**src/rtl/simd_pkg.sv**
```systemverilog
// Shared types and constants for the SIMD processor dispatcher.
package simd_pkg;

  // Dispatcher sequencing states: waiting for a command, or streaming its beats.
  typedef enum logic [0:0] {
    IDLE = 1'b0,
    BEAT = 1'b1
  } disp_state_t;

  // A command is always split into exactly this many instruction beats.
  localparam int NUM_BEATS = 4;

  // Default processor count; the dispatcher itself is parameterised.
  localparam int PROC_COUNT_DEF = 4;

  typedef logic [1:0] beat_idx_t;
  typedef logic [$clog2(PROC_COUNT_DEF)-1:0] proc_idx_t;

  // Index of the final beat (WRITE) of a command.
  localparam beat_idx_t LAST_BEAT = beat_idx_t'(NUM_BEATS - 1);

endpackage

```
**src/rtl/proc_dispatcher_rr_arbiter.sv**
```systemverilog
// Combinational round-robin arbiter: searches the request mask starting at the
// pointer position, wrapping from N-1 back to 0, and returns the first hit as a
// one-hot grant plus its index.
module rr_arbiter #(
  parameter int N  = 4,
  parameter int IW = $clog2(N)
) (
  input  logic [N-1:0]  req,
  input  logic [IW-1:0] ptr,
  output logic [N-1:0]  grant,
  output logic [IW-1:0] grant_idx,
  output logic          valid
);

  int idx_s;

  // Priority search from the pointer; the first requesting slot found wins.
  always_comb begin
    grant     = '0;
    grant_idx = '0;
    valid     = 1'b0;
    idx_s     = 0;
    for (int i = 0; i < N; i++) begin
      idx_s = ((int'(ptr) + i) >= N) ? (int'(ptr) + i - N) : (int'(ptr) + i);
      if (!valid && req[idx_s]) begin
        grant[idx_s] = 1'b1;
        grant_idx    = IW'(idx_s);
        valid        = 1'b1;
      end else begin
        valid = valid;
      end
    end
  end

endmodule

```
**src/rtl/proc_dispatcher.sv**
```systemverilog
// SIMD processor dispatcher: accepts one command at a time, picks a free
// processor round-robin, streams the command as four acked instruction beats
// and tracks each processor's outstanding work until it reports finish.
// Optional feature macro: DISPATCH_TIMEOUT_EN -- abort a beat that is not
// acknowledged within ACK_TIMEOUT cycles and pulse o_timeout.
module proc_dispatcher
  import simd_pkg::*;
#(
  parameter int PROC_COUNT  = 4,
  parameter int INSTR_W     = 32,
  parameter int CMD_W       = 4 * INSTR_W,
  parameter int ACK_TIMEOUT = 255
) (
  input  logic                  i_clk,
  input  logic                  i_rstn,
  input  logic                  i_cmd_valid,
  input  logic [CMD_W-1:0]      i_cmd,
  output logic                  o_cmd_ready,
  input  logic [PROC_COUNT-1:0] i_busy,
  input  logic [PROC_COUNT-1:0] i_finish,
  input  logic                  i_ack,
  output logic [PROC_COUNT-1:0] o_en_arr,
  output logic [INSTR_W-1:0]    o_instr,
  output logic                  o_instr_valid,
  output logic [PROC_COUNT-1:0] o_done_mask,
  output logic [PROC_COUNT-1:0] o_pending,
  output logic                  o_timeout
);

  localparam int IW = $clog2(PROC_COUNT);

  // Reject configurations the datapath cannot represent.
  if (PROC_COUNT < 2) begin : g_bad_proc_count
    $error("proc_dispatcher: PROC_COUNT must be at least 2");
  end
  if (CMD_W != NUM_BEATS * INSTR_W) begin : g_bad_cmd_w
    $error("proc_dispatcher: CMD_W must equal 4*INSTR_W");
  end
  if (ACK_TIMEOUT < 1 || ACK_TIMEOUT > 255) begin : g_bad_timeout
    $error("proc_dispatcher: ACK_TIMEOUT must fit the 8-bit beat counter");
  end

  disp_state_t           state_r, state_s;
  beat_idx_t             beat_r, beat_s;
  logic [CMD_W-1:0]      cmd_r;
  logic [PROC_COUNT-1:0] grant_r;
  logic [PROC_COUNT-1:0] pending_r, pending_s;
  logic [PROC_COUNT-1:0] done_mask_r;
  logic [IW-1:0]         rr_ptr_r;
  logic [PROC_COUNT-1:0] eligible_s;
  logic [PROC_COUNT-1:0] arb_grant_s;
  logic [IW-1:0]         arb_idx_s;
  logic                  arb_valid_s;
  logic                  accept_s;
  logic                  abort_s;

  assign eligible_s  = ~i_busy & ~pending_r;
  assign o_cmd_ready = (state_r == IDLE) & arb_valid_s;
  assign accept_s    = i_cmd_valid & o_cmd_ready;

  rr_arbiter #(
    .N  (PROC_COUNT),
    .IW (IW)
  ) u_arb (
    .req       (eligible_s),
    .ptr       (rr_ptr_r),
    .grant     (arb_grant_s),
    .grant_idx (arb_idx_s),
    .valid     (arb_valid_s)
  );

  // Next-state logic: accept moves to the first beat; each ack advances one beat.
  always_comb begin
    state_s = state_r;
    beat_s  = beat_r;
    case (state_r)
      IDLE: begin
        if (accept_s) begin
          state_s = BEAT;
          beat_s  = 2'd0;
        end else begin
          state_s = IDLE;
        end
      end
      BEAT: begin
        if (i_ack) begin
          if (beat_r == LAST_BEAT) begin
            state_s = IDLE;
            beat_s  = 2'd0;
          end else begin
            beat_s = beat_r + 2'd1;
          end
        end else if (abort_s) begin
          state_s = IDLE;
          beat_s  = 2'd0;
        end else begin
          state_s = BEAT;
        end
      end
      default: begin
        state_s = IDLE;
        beat_s  = 2'd0;
      end
    endcase
  end

  // Outstanding work: finishes and aborts clear, a new grant sets (set wins).
  always_comb begin
    pending_s = ((pending_r & ~i_finish) & ~(abort_s ? grant_r : {PROC_COUNT{1'b0}}))
              | (accept_s ? arb_grant_s : {PROC_COUNT{1'b0}});
  end

  // Control and datapath registers; command and grant are captured on accept.
  always_ff @(posedge i_clk) begin
    if (!i_rstn) begin
      state_r     <= IDLE;
      beat_r      <= 2'd0;
      cmd_r       <= '0;
      grant_r     <= '0;
      pending_r   <= '0;
      done_mask_r <= '0;
      rr_ptr_r    <= '0;
    end else begin
      state_r     <= state_s;
      beat_r      <= beat_s;
      pending_r   <= pending_s;
      done_mask_r <= i_finish & pending_r;
      if (accept_s) begin
        cmd_r    <= i_cmd;
        grant_r  <= arb_grant_s;
        rr_ptr_r <= (arb_idx_s == IW'(PROC_COUNT - 1)) ? {IW{1'b0}} : (arb_idx_s + IW'(1));
      end
    end
  end

  // Beat presentation is a pure decode of registered state.
  always_comb begin
    if (state_r == BEAT) begin
      o_en_arr      = grant_r;
      o_instr_valid = 1'b1;
      o_instr       = cmd_r[int'(beat_r) * INSTR_W +: INSTR_W];
    end else begin
      o_en_arr      = '0;
      o_instr_valid = 1'b0;
      o_instr       = '0;
    end
  end

  assign o_done_mask = done_mask_r;
  assign o_pending   = pending_r;

`ifdef DISPATCH_TIMEOUT_EN
  localparam logic [7:0] TO_LAST = 8'(ACK_TIMEOUT - 1);

  logic [7:0] to_cnt_r;
  logic       timeout_r;

  assign abort_s = (state_r == BEAT) & ~i_ack & (to_cnt_r == TO_LAST);

  // Per-beat ack watchdog: restarts on every beat entry, counts unacked cycles.
  always_ff @(posedge i_clk) begin
    if (!i_rstn) begin
      to_cnt_r  <= 8'd0;
      timeout_r <= 1'b0;
    end else begin
      timeout_r <= abort_s;
      if ((state_r != BEAT) || i_ack || abort_s) begin
        to_cnt_r <= 8'd0;
      end else begin
        to_cnt_r <= to_cnt_r + 8'd1;
      end
    end
  end

  assign o_timeout = timeout_r;
`else
  assign abort_s   = 1'b0;
  assign o_timeout = 1'b0;
`endif

endmodule

```
**config.mk**
```make
export PLATFORM = ihp-sg13g2
export DESIGN_NAME = proc_dispatcher
export DESIGN_NICKNAME = d
export VERILOG_FILES = /design/src/rtl/simd_pkg.sv /design/src/rtl/proc_dispatcher_rr_arbiter.sv /design/src/rtl/proc_dispatcher.sv
export SDC_FILE = /design/constraint.sdc
export NUM_CORES = 1
export LEC_CHECK = 0
export BUFFER_PORTS_ARGS = -buffer_cell sg13g2_buf_4
export CORE_MARGIN = 30
export CORE_UTILIZATION = 39
export DETAILED_ROUTE_END_ITERATION = 10
export PLACE_DENSITY = 0.72
export SKIP_CTS_REPAIR_TIMING = 1
export SLEW_MARGIN = 20
export SYNTH_ARGS = -nofsm -noshare
export SYNTH_HDL_FRONTEND = slang
export SYNTH_SLANG_ARGS = --single-unit
```
**constraint.sdc**
```tcl
create_clock -name i_clk -period 2.1 [get_ports i_clk]
set_input_delay 0.21 -clock i_clk [delete_from_list [all_inputs] [get_ports i_clk]]
set_output_delay 0.21 -clock i_clk [all_outputs]
set_load 0.005 [all_outputs]
```
== Word level (Yosys, flattened, before mapping) ==
Cells that the tools add are included.
Widths: inputs -> output; s select.
Word-level totals
  register bits: 145
  bits in latches: 0
  memory bits (writable): 0
  ROM bits: 0
  input bits: 140
  output and inout port bits: 47
  word-level logic and storage cells: 106
  memories kept: 0
Cells by class
  $add $sub $neg: 9
  $mul: 0
  divide/modulo/power cells: 0
  magnitude comparators: 12
  equality and inequality tests: 4
  shift-type cells: 1
  muxes and demuxes: 49
  bitwise logic cells: 13
  reduce and logical (&&, ||, !) cells: 11
Operator list (number)
  $mux 32: 5
  $ge 32x1->1 const B: 4
  $lt 32x4->1 const B: 4
  $shiftx 128x8->32: 1
  $ge 32x4->1 const B: 3
  $sub 32x4->32 const B: 3
  $mux 4: 6
  $mux 1: 20
  $mux 2: 8
  $or 4x4->4: 4
  $and 4x4->4: 3
  $not 4->4: 3
  $bmux 1 s2: 4
  $demux 1 s2: 4
  $logic_and 1x1->1: 7
  $add 2x2->3 const B: 2
  $add 2x1->2 const B: 2
  $eq 2x2->1 const B: 2
  $ne 2x2->1 const B: 2
  $pmux 2 s2: 1
  $sub 2x3->4 const B: 1
  $add 2x1->3 const B: 1
  $ge 2x3->1 const B: 1
  $logic_not 1->1: 3
  4 further kinds: 5

== Logic depth before layout (Yosys ltp) ==
Gate-level depths: netlist of the first run.
  depth after elaboration: 19
  depth in mapped cells: 9

== Modules after synthesis ==
From an unflattened synthesis of the first run, not the netlist that was laid out.
Unflattened totals
  cell total of the unflattened synthesis: 600
  area total of the unflattened synthesis: 13887.4 sq um
Modules (own cells, without submodules)
  proc_dispatcher: instances 1, cells an instance 568, area an instance 13575.3 sq um, sequential area each 7103.4 sq um
  rr_arbiter: instances 1, cells an instance 32, area an instance 312.1 sq um, sequential area each 0.0 sq um

== Worst setup path before layout of the first run ==
Ideal clock, no wire load.
  kind: reg2reg
  start: register pending_r[0], in the netlist o_pending[0]
  end: register cmd_r[103]
  library setup time: 0.128 ns
  arrival time: 1.036 ns
  slack: 0.936 ns
  stages on the path, launching flop included: 10
  path buffers: 4
  period minus slack after synthesis: 1.164 ns
  cell sequence: dfrbpq_1 -> or2_1 -> buf_8 -> and4_2 -> or2_1 -> buf_8 -> buf_16 -> buf_16 -> nand2_2 -> a21oi_2
Between the ends
  cells in the longest elaborated chain, start to end: 17
  elaborated cells between the ends (all ways): 26
Ends and longest elaborated chain
  start, declared: RTL line proc_dispatcher.sv:47  | logic [PROC_COUNT-1:0] pending_r, pending_s;
  start signal, assigned: RTL line proc_dispatcher.sv:126  | pending_r <= pending_s;
  $not 4->4 *: RTL line proc_dispatcher.sv:57  | assign eligible_s = ~i_busy & ~pending_r;
  $and 4x4->4 *: RTL line proc_dispatcher.sv:57
  $bmux 1 s2: RTL line proc_dispatcher_rr_arbiter.sv:25  | if (!valid && req[idx_s]) begin
  $mux 1 (implied by the code) (2 in series): RTL line proc_dispatcher_rr_arbiter.sv:25
  $mux 1: RTL line proc_dispatcher_rr_arbiter.sv:25
  $logic_not 1->1: RTL line proc_dispatcher_rr_arbiter.sv:25
  $logic_and 1x1->1: RTL line proc_dispatcher_rr_arbiter.sv:25
  $mux 1: RTL line proc_dispatcher_rr_arbiter.sv:25
  $logic_not 1->1: RTL line proc_dispatcher_rr_arbiter.sv:25
  $logic_and 1x1->1: RTL line proc_dispatcher_rr_arbiter.sv:25
  $mux 1: RTL line proc_dispatcher_rr_arbiter.sv:25
  $logic_not 1->1: RTL line proc_dispatcher_rr_arbiter.sv:25
  $logic_and 1x1->1: RTL line proc_dispatcher_rr_arbiter.sv:25
  $mux 1 *: RTL line proc_dispatcher_rr_arbiter.sv:25
  $and 1x1->1 *: RTL line proc_dispatcher.sv:58  | assign o_cmd_ready = (state_r == IDLE) & arb_valid_s;
  $and 1x1->1 *: RTL line proc_dispatcher.sv:59  | assign accept_s = i_cmd_valid & o_cmd_ready;
  end signal, assigned: RTL line proc_dispatcher.sv:129  | cmd_r <= i_cmd;
  end, declared: RTL line proc_dispatcher.sv:45  | logic [CMD_W-1:0] cmd_r;
Mark *: on every way between the ends. The rest lies on a longest branch, timed or not. The select of a mux whose other input is x is not followed.
A chain may end at the register's enable or synchronous reset.

== Final worst setup path of the first run ==
  start: register pending_r[0], in the netlist o_pending[0]
  end: register cmd_r[47]
Same word-level chain as after synthesis.

==> results.sh, run 1 <==
export IMPL_path_cells="or2_1, and4_2, or2_1, buf_8, buf_1, buf_1, nand2_2, a21oi_2"
export IMPL_fp_dieArea_sq_um=63800
export IMPL_antenna_found_initial=0
export IMPL_nets=1346
export IMPL_grt_usage_pct=6.83
export IMPL_period_share_pct=85.8
export IMPL_cap_viol_max_count=0
export IMPL_drive_above_1_share_pct=37.6
export IMPL_grtUsagemetal4_pct=0
export IMPL_insertion_delay_ns=0.37
export IMPL_hold_path_class="input pin to flop"
export IMPL_grt_max_degree=17
export IMPL_status="finished, violations left"
export IMPL_finalSetupViolations=0
export IMPL_rsz0062_at_grt="no"
export IMPL_syn_area_sq_um=14500
export IMPL_period_minus_slack_ns=1.80
export IMPL_num_vias=6179
export IMPL_grt_pass1_vias=6789
export IMPL_cp_slowest_cell="or2_1"
export IMPL_finClkSkew_ns=0.00562
export IMPL_ioPinCount=187
export IMPL_yosys_warnings=1
export IMPL_htreeDepth=5
export IMPL_critPathMaxFanout=8
export IMPL_slew_headroom_pct=86.9
export IMPL_yosysSeqAreaShare_pct=49.1
export IMPL_drv_fanout=1
export IMPL_syn_inst=741
export IMPL_drcViolationCount=0
export IMPL_leakage_nw=1170
export IMPL_tns_ns=0
export IMPL_worst_setup_path_end_kind="flop"
export IMPL_via_per_inst=5.07
export IMPL_cp_arrival_ns=2.04
export IMPL_yosysUniqueCellTypes=31
export IMPL_cts_max_path_buffers=3
export IMPL_wl_per_cell_um=27.6
export IMPL_cts_root_buf="buf_8"
export IMPL_area_growth_syn_to_layout_pct=40.1
export IMPL_cts_buffers=49
export IMPL_die_h_um=253
export IMPL_portBuffers=185
export IMPL_worst_pin_slew_ns=0.328
export IMPL_routabilityCongestion=0.561
export IMPL_grt_busiest_layer="Metal2"
export IMPL_violations="fanout limit"
export IMPL_grt_use_metal3_pct=11.5
export IMPL_final_hold_viol_count=0
export IMPL_avgSynthCellArea_sq_um=19.5
export IMPL_core_sq_um=36300
export IMPL_grtUsagemetal2_pct=16.3
export IMPL_required_ns=2.34
export IMPL_overflow=0
export IMPL_max_freq_ghz=0.555
export IMPL_tapCellCount=0
export IMPL_die_width_um=253
export IMPL_initialDrtViolationCount=199
export IMPL_critPathMaxStageDelay_ns=0.29
export IMPL_whs_ns=0.0141
export IMPL_initial_utilization_pct=39.9
export IMPL_dpl_hpwl_mm=27.0
export IMPL_ys_ff_latch=145
export IMPL_drtAntennaViolNets=0
export IMPL_drv_slew=0
export IMPL_start_kind="flop"
export IMPL_p_per_area_nw_per_um2=400
export IMPL_firstDrtPassIters=4
export IMPL_drt_total_wl_mm=33.7
export IMPL_grt_pass1_wl_mm=49.4
export IMPL_clock_sinks=145
export IMPL_power_mw=8.11
export IMPL_antenna_cells=0
export IMPL_cts_tree="done"
export IMPL_placement_rows=50
export IMPL_critPathKind="flop to flop"
export IMPL_path_clk_slew_ns=0.03
export IMPL_max_vdd_ir_drop_mv=11.6
==> report_power, final <==
group	switching, mW	total (mW)	internal (mW)
Clock	1.01	3.28	2.28
Combinational	0.383	0.803	0.420
Sequential	0.0729	4.02	3.95
Total	1.46	8.11	6.65
==> placed cells by master (no fill, tap or decap), types with 17 or more instances in the layout <==
cell type | Yosys | routed
buf_4 | 11 | 189
nand2_1 | 164 | 164
dfrbpq_1 | 145 | 145
tiehi | 1 | 145
nand2_2 | 106 | 106
a21oi_2 | 96 | 96
buf_1 | 25 | 79
dlygate4sd3_1 | 0 | 52
a21oi_1 | 45 | 45
and2_1 | 36 | 36
buf_8 | 8 | 35
mux4_1 | 32 | 32
inv_1 | 2 | 17
==> per-layer routing <==
layer	wire length (um)	part of all wire (%)	up-vias
Metal1	-	-	3420
Metal2	18100	54	2717
Metal3	15400	46	40
Metal4	133	0.40	2
Metal5	14	0.042	-
==> stage by stage <==
| step | utilization [%] | setup slack (ns) | cells | instance area [sq um] |
|---|---|---|---|---|
| 5_1_grt | 55.9 | 0.129 | 1219 | 20300 |
| 3_3_place_gp | 49.1 | 0.424 | 1101 | 17800 |
| 4_1_cts | 53.5 | 0.276 | 1167 | 19400 |
| 6_report | 55.9 | 0.299 | 1219 | 20300 |
| 3_5_place_dp | 49.2 | 0.226 | 1103 | 17800 |
| 2_1_floorplan | - | 0.936 | 885 | 15500 |
==> logic make-up (layout without fill, tap and decap cells) <==
group                  Yosys count  in the layout  synth area share (%)
buffers and inverters           67            401                  8.06
other                            2            146                 0.100
DFF                            145            145                  49.1
and+or+nand+nor                340            340                  20.7
muxes                           34             34                  8.68
AOI/OAI and AO/OA              153            153                  13.3
==> path summary, 6_finish.rpt <==
check	cells past startpoint	endpoint	startpoint	slack [ns]
worst max register to register	8	cmd_r[47]	o_pending[0]	0.30
worst min register to register	2	cmd_r[2]	cmd_r[2]	0.29
worst min-delay path	3	cmd_r[68]	i_cmd[68]	0.01
worst max-delay path	8	cmd_r[47]	o_pending[0]	0.30
==> Yosys cell counts, drive strengths merged <==
library cell / count / area share, %
a21o: 1 / 0.088
a21oi: 141 / 12
a221oi: 2 / 0.20
a22oi: 1 / 0.075
and2: 36 / 2.3
and3: 4 / 0.35
and4: 1 / 0.11
buf: 65 / 8.0
dfrbpq: 145 / 49
inv: 2 / 0.075
mux2: 2 / 0.25
mux4: 32 / 8.4
nand2: 270 / 16
nand2b: 3 / 0.23
nand3: 5 / 0.31
nand4: 1 / 0.075
nor2: 7 / 0.38
nor2b: 3 / 0.19
nor3: 3 / 0.19
o21ai: 8 / 0.50
or2: 7 / 0.44
tiehi: 1 / 0.050
tielo: 1 / 0.050
==> flip-flops by register name, indices dropped and copies added (netlist names) <==
signal / count
o_pending: 4
cmd_r: 128
o_done_mask: 4
state_r: 1
grant_r: 4
beat_r: 2
rr_ptr_r: 2
==> cell type report <==
| class | instances | area [sq um] |
|---|---|---|
| timing repair buffer | 335 | 4330 |
| clock buffer | 49 | 1500 |
| clock inverter | 15 | 81.6 |
| tie | 146 | 1060 |
| inverter | 2 | 10.9 |
| sequential | 145 | 7100 |
| multi-input combinational | 527 | 6180 |
| fill | 1902 | 16000 |
==> critical path, delay by kind of cell, from the launching register on <==
| family | cells | cell delay, ns |
|---|---|---|
| and+or+nand+nor | 4 | 0.79 |
| buffers and inverters | 3 | 0.58 |
| DFF | 1 | 0.24 |
| AOI/OAI and AO/OA | 1 | 0.07 |
Note: power is estimated with default switching activity, not from simulation.
==> inputs of run 2 (changes only) <==
--- a/config.mk
+++ b/config.mk
@@ -7,9 +7,9 @@
 export LEC_CHECK = 0
 export BUFFER_PORTS_ARGS = -buffer_cell sg13g2_buf_4
 export CORE_MARGIN = 30
-export CORE_UTILIZATION = 39
+export CORE_UTILIZATION = 60
 export DETAILED_ROUTE_END_ITERATION = 10
-export PLACE_DENSITY = 0.72
+export PLACE_DENSITY = 0.95
 export SKIP_CTS_REPAIR_TIMING = 1
 export SLEW_MARGIN = 20
 export SYNTH_ARGS = -nofsm -noshare
==> run 2 against run 1 <==
  * The run still ends with fanout limit unresolved
  * Combinational power decreased by 6.1%
  * Fmax increased by 0.39%
  * Sequential share of layout area increased by 1.3 points
  * Die area decreased by 27%
  * Register-to-register slack improved by 0.22 ns
  * Power decreased by 0.69%
  * Largest cell class unchanged
  * Largest power group unchanged
==> results.sh, run 2 (synthesized netlist as in run 1, its figures left out) <==
export IMPL_area_growth_syn_to_layout_pct=35.0
export IMPL_period_share_pct=85.4
export IMPL_p_int_mw=6.60
export IMPL_status="finished, violations left"
export IMPL_cp_slowest_cell="dfrbpq_1"
export IMPL_slew_headroom_pct=85.3
export IMPL_initial_utilization_pct=60.4
export IMPL_critical_path_depth=5
export IMPL_p_sw_mw=1.45
export IMPL_power_frac_clock_pct=40.6
export IMPL_cts_root_buf="buf_8"
export IMPL_worst_setup_path_end_kind="output port"
export IMPL_drive_above_1_share_pct=39.1
export IMPL_placedCellCount=1091
export IMPL_final_util_pct=81.5
export IMPL_finalSetupViolations=0
export IMPL_clock_sinks=145
export IMPL_nets=1295
export IMPL_insertion_delay_ns=0.37
export IMPL_p_per_area_nw_per_um2=412
export IMPL_path_clk_slew_ns=0.03
export IMPL_finalInstanceArea_sq_um=19500
export IMPL_max_freq_ghz=0.557
export IMPL_drtAntennaViolNets=0
export IMPL_firstDrtPassIters=5
export IMPL_htreeDepth=5
export IMPL_overflow=0
export IMPL_die_width_um=215
export IMPL_grt_max_degree=17
export IMPL_cts_buffers=49
export IMPL_cts_tree="done"
export IMPL_grtUsagemetal4_pct=0.0478
export IMPL_largest_register_ffs=128
export IMPL_pre_cts_ws_ns=0.451
export IMPL_drv_fanout=1
export IMPL_rsz0062_at_grt="no"
export IMPL_grt_usage_pct=9.54
export IMPL_period_minus_slack_ns=1.79
export IMPL_drv_slew=0
export IMPL_finClkSkew_ns=0.00453
export IMPL_fillers=883
export IMPL_hold_path_class="input pin to flop"
export IMPL_drcViolationCount=0
export IMPL_fp_dieArea_sq_um=46300
export IMPL_worstHoldPathCells=3
export IMPL_combPwrFrac_pct=9.4
export IMPL_leakage_nw=453
export IMPL_tns_ns=0
export IMPL_worst_pin_slew_ns=0.370
export IMPL_placement_rows=41
export IMPL_num_vias=6437
export IMPL_critPathKind="flop to output port"
export IMPL_layout_common_cells="buf_4 (188), nand2_1 (164), dfrbpq_1 (145), tiehi (145), nand2_2 (106)"
export IMPL_rr_worst_depth=8
export IMPL_grtUsagemetal2_pct=25.4
export IMPL_violations="fanout limit"
export IMPL_ioPinCount=187
export IMPL_critPathMaxFanout=8
export IMPL_grt_pass1_wl_mm=49.5
export IMPL_cap_viol_max_count=0
export IMPL_grt_busiest_layer="Metal2"
export IMPL_crit_family="buffers and inverters"
export IMPL_path_buf_inv=4
export IMPL_routabilityCongestion=0.554
export IMPL_initialDrtViolationCount=383
export IMPL_start_kind="flop"
export IMPL_final_hold_viol_count=0
export IMPL_regMostFlops="cmd_r"
export IMPL_swShare_pct=18.0
export IMPL_wl_per_cell_um=28.7
export IMPL_dpl_cell_area_sq_um=17700
export IMPL_grt_use_metal3_pct=13.9
export IMPL_cts_max_path_buffers=3
export IMPL_critPathMaxStageDelay_ns=0.28
export IMPL_max_vdd_ir_drop_mv=7.93
export IMPL_share_seq_of_total_power_pct=50.0
export IMPL_via_per_inst=5.51
export IMPL_cp_arrival_ns=1.58
export IMPL_die_h_um=215
export IMPL_drt_total_wl_mm=33.5
export IMPL_portBuffers=185
export IMPL_core_sq_um=24000
export IMPL_antenna_found_initial=0
export IMPL_dpl_hpwl_mm=26.4
export IMPL_worst_slack_ns=0.306
export IMPL_path_cells="buf_1, buf_1, buf_1, and2_1, buf_4"
export IMPL_tapCellCount=0
export IMPL_antenna_cells=0
export IMPL_grt_pass1_vias=6797
export IMPL_required_ns=1.89
export IMPL_final_common_cell="buf_4"
export IMPL_final_cells=1168
export IMPL_cp_common_cell="buf_1"
run 2: tightest hold or removal path, cell delays in order:
cell and delay [ns]:
buf_4 0.06, nand2_1 0.03, a21oi_1 0.05
run 2: layout make-up:
| class | count | area (sq um) | share of cell area (%) |
|---|---|---|---|
| Clock inverter | 15 | 81.6 | 0.418 |
| Tie cell | 146 | 1060 | 5.43 |
| Clock buffer | 49 | 1500 | 7.70 |
| Sequential cell | 145 | 7100 | 36.4 |
| Multi-Input combinational cell | 527 | 6180 | 31.7 |
| Timing Repair Buffer | 284 | 3590 | 18.4 |
| Inverter | 2 | 10.9 | 0.0558 |
run 2: power by group through the flow:
stage / logic (mW) / registers (mW) / clock network [mW]
floorplan: 0.544 / 4.03 / 0
global placement: 0.703 / 4.05 / 0
detailed placement: 0.723 / 4.06 / 0
CTS: 0.732 / 4.03 / 3.29
global route: 0.819 / 4.04 / 3.42
finish: 0.754 / 4.03 / 3.27
run 2: final timing paths:
| kind | start | end | slack [ns] |
|---|---|---|---|
| setup / recovery | state_r | o_instr[21] | 0.31 |
| hold / removal | i_cmd[59] | cmd_r[59] | 0.01 |
| setup reg to reg | o_pending[0] | cmd_r[60] | 0.52 |
| hold reg to reg | grant_r[3] | grant_r[3] | 0.30 |
run 2: per-layer routing:
metal | up-vias | wire length, um
Metal1 | 3326 | -
Metal2 | 2968 | 19000
Metal3 | 143 | 13600
Metal4 | 0 | 887
Metal5 | - | 0
run 2: metrics by stage:
| stage | total power, mW | hold slack, ns |
|---|---|---|
| 3_5_place_dp | 4.78 | 0.289 |
| 5_1_grt | 8.28 | 0.0000516 |
| 6_report | 8.05 | 0.0143 |
| 4_1_cts | 8.04 | -0.0151 |
| 3_3_place_gp | 4.75 | 0.284 |
| 2_1_floorplan | 4.57 | 0.269 |
==> inputs of run 3 (changes only) <==
--- a/config.mk
+++ b/config.mk
@@ -9,7 +9,7 @@
 export CORE_MARGIN = 30
 export CORE_UTILIZATION = 60
 export DETAILED_ROUTE_END_ITERATION = 10
-export PLACE_DENSITY = 0.95
+export PLACE_DENSITY = 0.9
 export SKIP_CTS_REPAIR_TIMING = 1
 export SLEW_MARGIN = 20
 export SYNTH_ARGS = -nofsm -noshare
==> run 3 against run 2 <==
  * Largest power group unchanged
  * Utilization grew 2.1 points
  * Clock skew grew 0.0023 ns
  * The flow still finishes with violations (fanout limit)
  * Via count grew 3.2%
  * Fmax shrank 1.0%
  * Hold slack lost 0.0024 ns
  * Clock power is essentially flat
  * Critical endpoint is now o_instr[13]
  * Register-to-register slack lost 0.08 ns
  * Highest routed layer unchanged
  * Count of clock-buffer cells in the layout is the same
  * Routed wire length grew 5.7%
  * Non-clock buffer count grew 37
==> results.sh, run 3 (synthesized netlist as in run 1, its figures left out) <==
export IMPL_drive_above_1_share_pct=37.6
export IMPL_layout_common_cells="buf_4 (186), nand2_1 (164), dfrbpq_1 (145), tiehi (145), nand2_2 (106)"
export IMPL_largest_register_ffs=128
export IMPL_finalSetupViolations=0
export IMPL_wl_per_cell_um=29.4
export IMPL_routabilityCongestion=0.549
export IMPL_critPathKind="flop to output port"
export IMPL_grt_max_degree=17
export IMPL_critPathMaxStageDelay_ns=0.26
export IMPL_drcViolationCount=0
export IMPL_tns_ns=0
export IMPL_pre_cts_ws_ns=0.483
export IMPL_rr_startpoint="o_pending[0]"
export IMPL_nets=1332
export IMPL_drv_fanout=1
export IMPL_crit_start="state_r"
export IMPL_die_h_um=215
export IMPL_firstDrtPassIters=4
export IMPL_htreeDepth=5
export IMPL_max_vdd_ir_drop_mv=8.31
export IMPL_tapCellCount=0
export IMPL_antenna_cells=0
export IMPL_worstHoldStart="i_cmd[96]"
export IMPL_cts_tree="done"
export IMPL_p_per_area_nw_per_um2=405
export IMPL_grt_pass1_wl_mm=48.8
export IMPL_overflow=0
export IMPL_worst_setup_path_end_kind="output port"
export IMPL_rsz0062_at_grt="no"
export IMPL_initial_utilization_pct=60.4
export IMPL_placement_rows=41
export IMPL_drt_total_wl_mm=35.4
export IMPL_grt_usage_pct=9.47
export IMPL_grt_pass1_vias=6707
export IMPL_cp_arrival_ns=1.60
export IMPL_final_hold_viol_count=0
export IMPL_core_sq_um=24000
export IMPL_hold_path_class="input pin to flop"
export IMPL_insertion_delay_ns=0.37
export IMPL_start_kind="flop"
export IMPL_worst_slack_ns=0.287
export IMPL_cap_viol_max_count=0
export IMPL_cts_max_path_buffers=3
export IMPL_initialDrtViolationCount=386
export IMPL_whs_ns=0.0118
export IMPL_clock_sinks=145
export IMPL_drv_slew=0
export IMPL_antenna_found_initial=0
export IMPL_fillers=785
export IMPL_period_share_pct=86.3
export IMPL_placedCellCount=1101
export IMPL_num_vias=6641
export IMPL_regMostFlops="cmd_r"
export IMPL_cp_common_cell="buf_1"
export IMPL_path_cells="buf_1, buf_1, buf_1, buf_1, and2_1, buf_4"
export IMPL_area_growth_syn_to_layout_pct=38.5
export IMPL_drtAntennaViolNets=0
export IMPL_portBuffers=185
export IMPL_final_common_cell="buf_4"
export IMPL_violations="fanout limit"
export IMPL_required_ns=1.89
export IMPL_final_cells=1205
export IMPL_worst_pin_slew_ns=0.359
export IMPL_via_per_inst=5.51
export IMPL_ioPinCount=187
export IMPL_status="finished, violations left"
export IMPL_finClkSkew_ns=0.00679
export IMPL_fp_dieArea_sq_um=46300
export IMPL_cp_slowest_cell="dfrbpq_1"
export IMPL_period_minus_slack_ns=1.81
export IMPL_dpl_hpwl_mm=26.2
export IMPL_seqCellArea_sq_um=7100
export IMPL_cts_root_buf="buf_8"
export IMPL_cts_buffers=49
export IMPL_max_freq_ghz=0.552
export IMPL_critPathMaxFanout=8
export IMPL_multi_input_comb_area_sq_um=6180
export IMPL_leakage_nw=440
export IMPL_die_width_um=215
export IMPL_slew_headroom_pct=85.7
export IMPL_path_clk_slew_ns=0.03
-- run 3: cell count changes in the layout (fill, tap and decap cells not counted) --
cell and change:
buf_8 +1, buf_1 +14, dlygate4sd3_1 +27, buf_2 -3, buf_4 -2
-- run 3: per-layer routing --
metal | vias to the layer above | GRT usage, % | wire (um)
Metal5 | - | 0 | 0
Metal3 | 169 | 14.2 | 14300
Metal4 | 0 | 0.0956 | 1320
Metal2 | 3066 | 24.7 | 19800
Metal1 | 3406 | - | -
-- run 3: cell type report --
| class | count | share of cell area (%) |
|---|---|---|
| timing repair buffer | 321 | 20.4 |
| clock inverter | 15 | 0.407 |
| multi-input combinational | 527 | 30.9 |
| clock buffer | 49 | 7.51 |
| tie | 146 | 5.29 |
| sequential | 145 | 35.5 |
| inverter | 2 | 0.0543 |
-- run 3: power breakdown --
group          internal (mW)  switching [mW]
clock                   2.28            1.01
combinational          0.405           0.398
sequential              3.95          0.0761
-- run 3: critical path, delay by kind of cell (launching register included) --
family | cells | cell delay, ns
flops | 1 | 0.26
simple gates | 1 | 0.14
buf+inv | 5 | 0.83
-- run 3: stage by stage --
step	instance area (sq um)	total power [mW]	utilization, %
after detailed placement	17800	4.78	74.3
after floorplan	15500	4.57	-
after global routing	20000	8.33	83.6
after global placement	17800	4.76	74.3
final	20000	8.11	83.6
after CTS	19400	8.05	80.9
-- run 3: path summary, 6_finish.rpt --
| path | to | slack, ns | depth (start not counted) |
|---|---|---|---|
| worst max-delay path | o_instr[13] | 0.29 | 6 |
| worst min register to register | cmd_r[16] | 0.30 | 2 |
| worst max register to register | cmd_r[89] | 0.44 | 7 |
| worst min-delay path | cmd_r[96] | 0.01 | 3 |
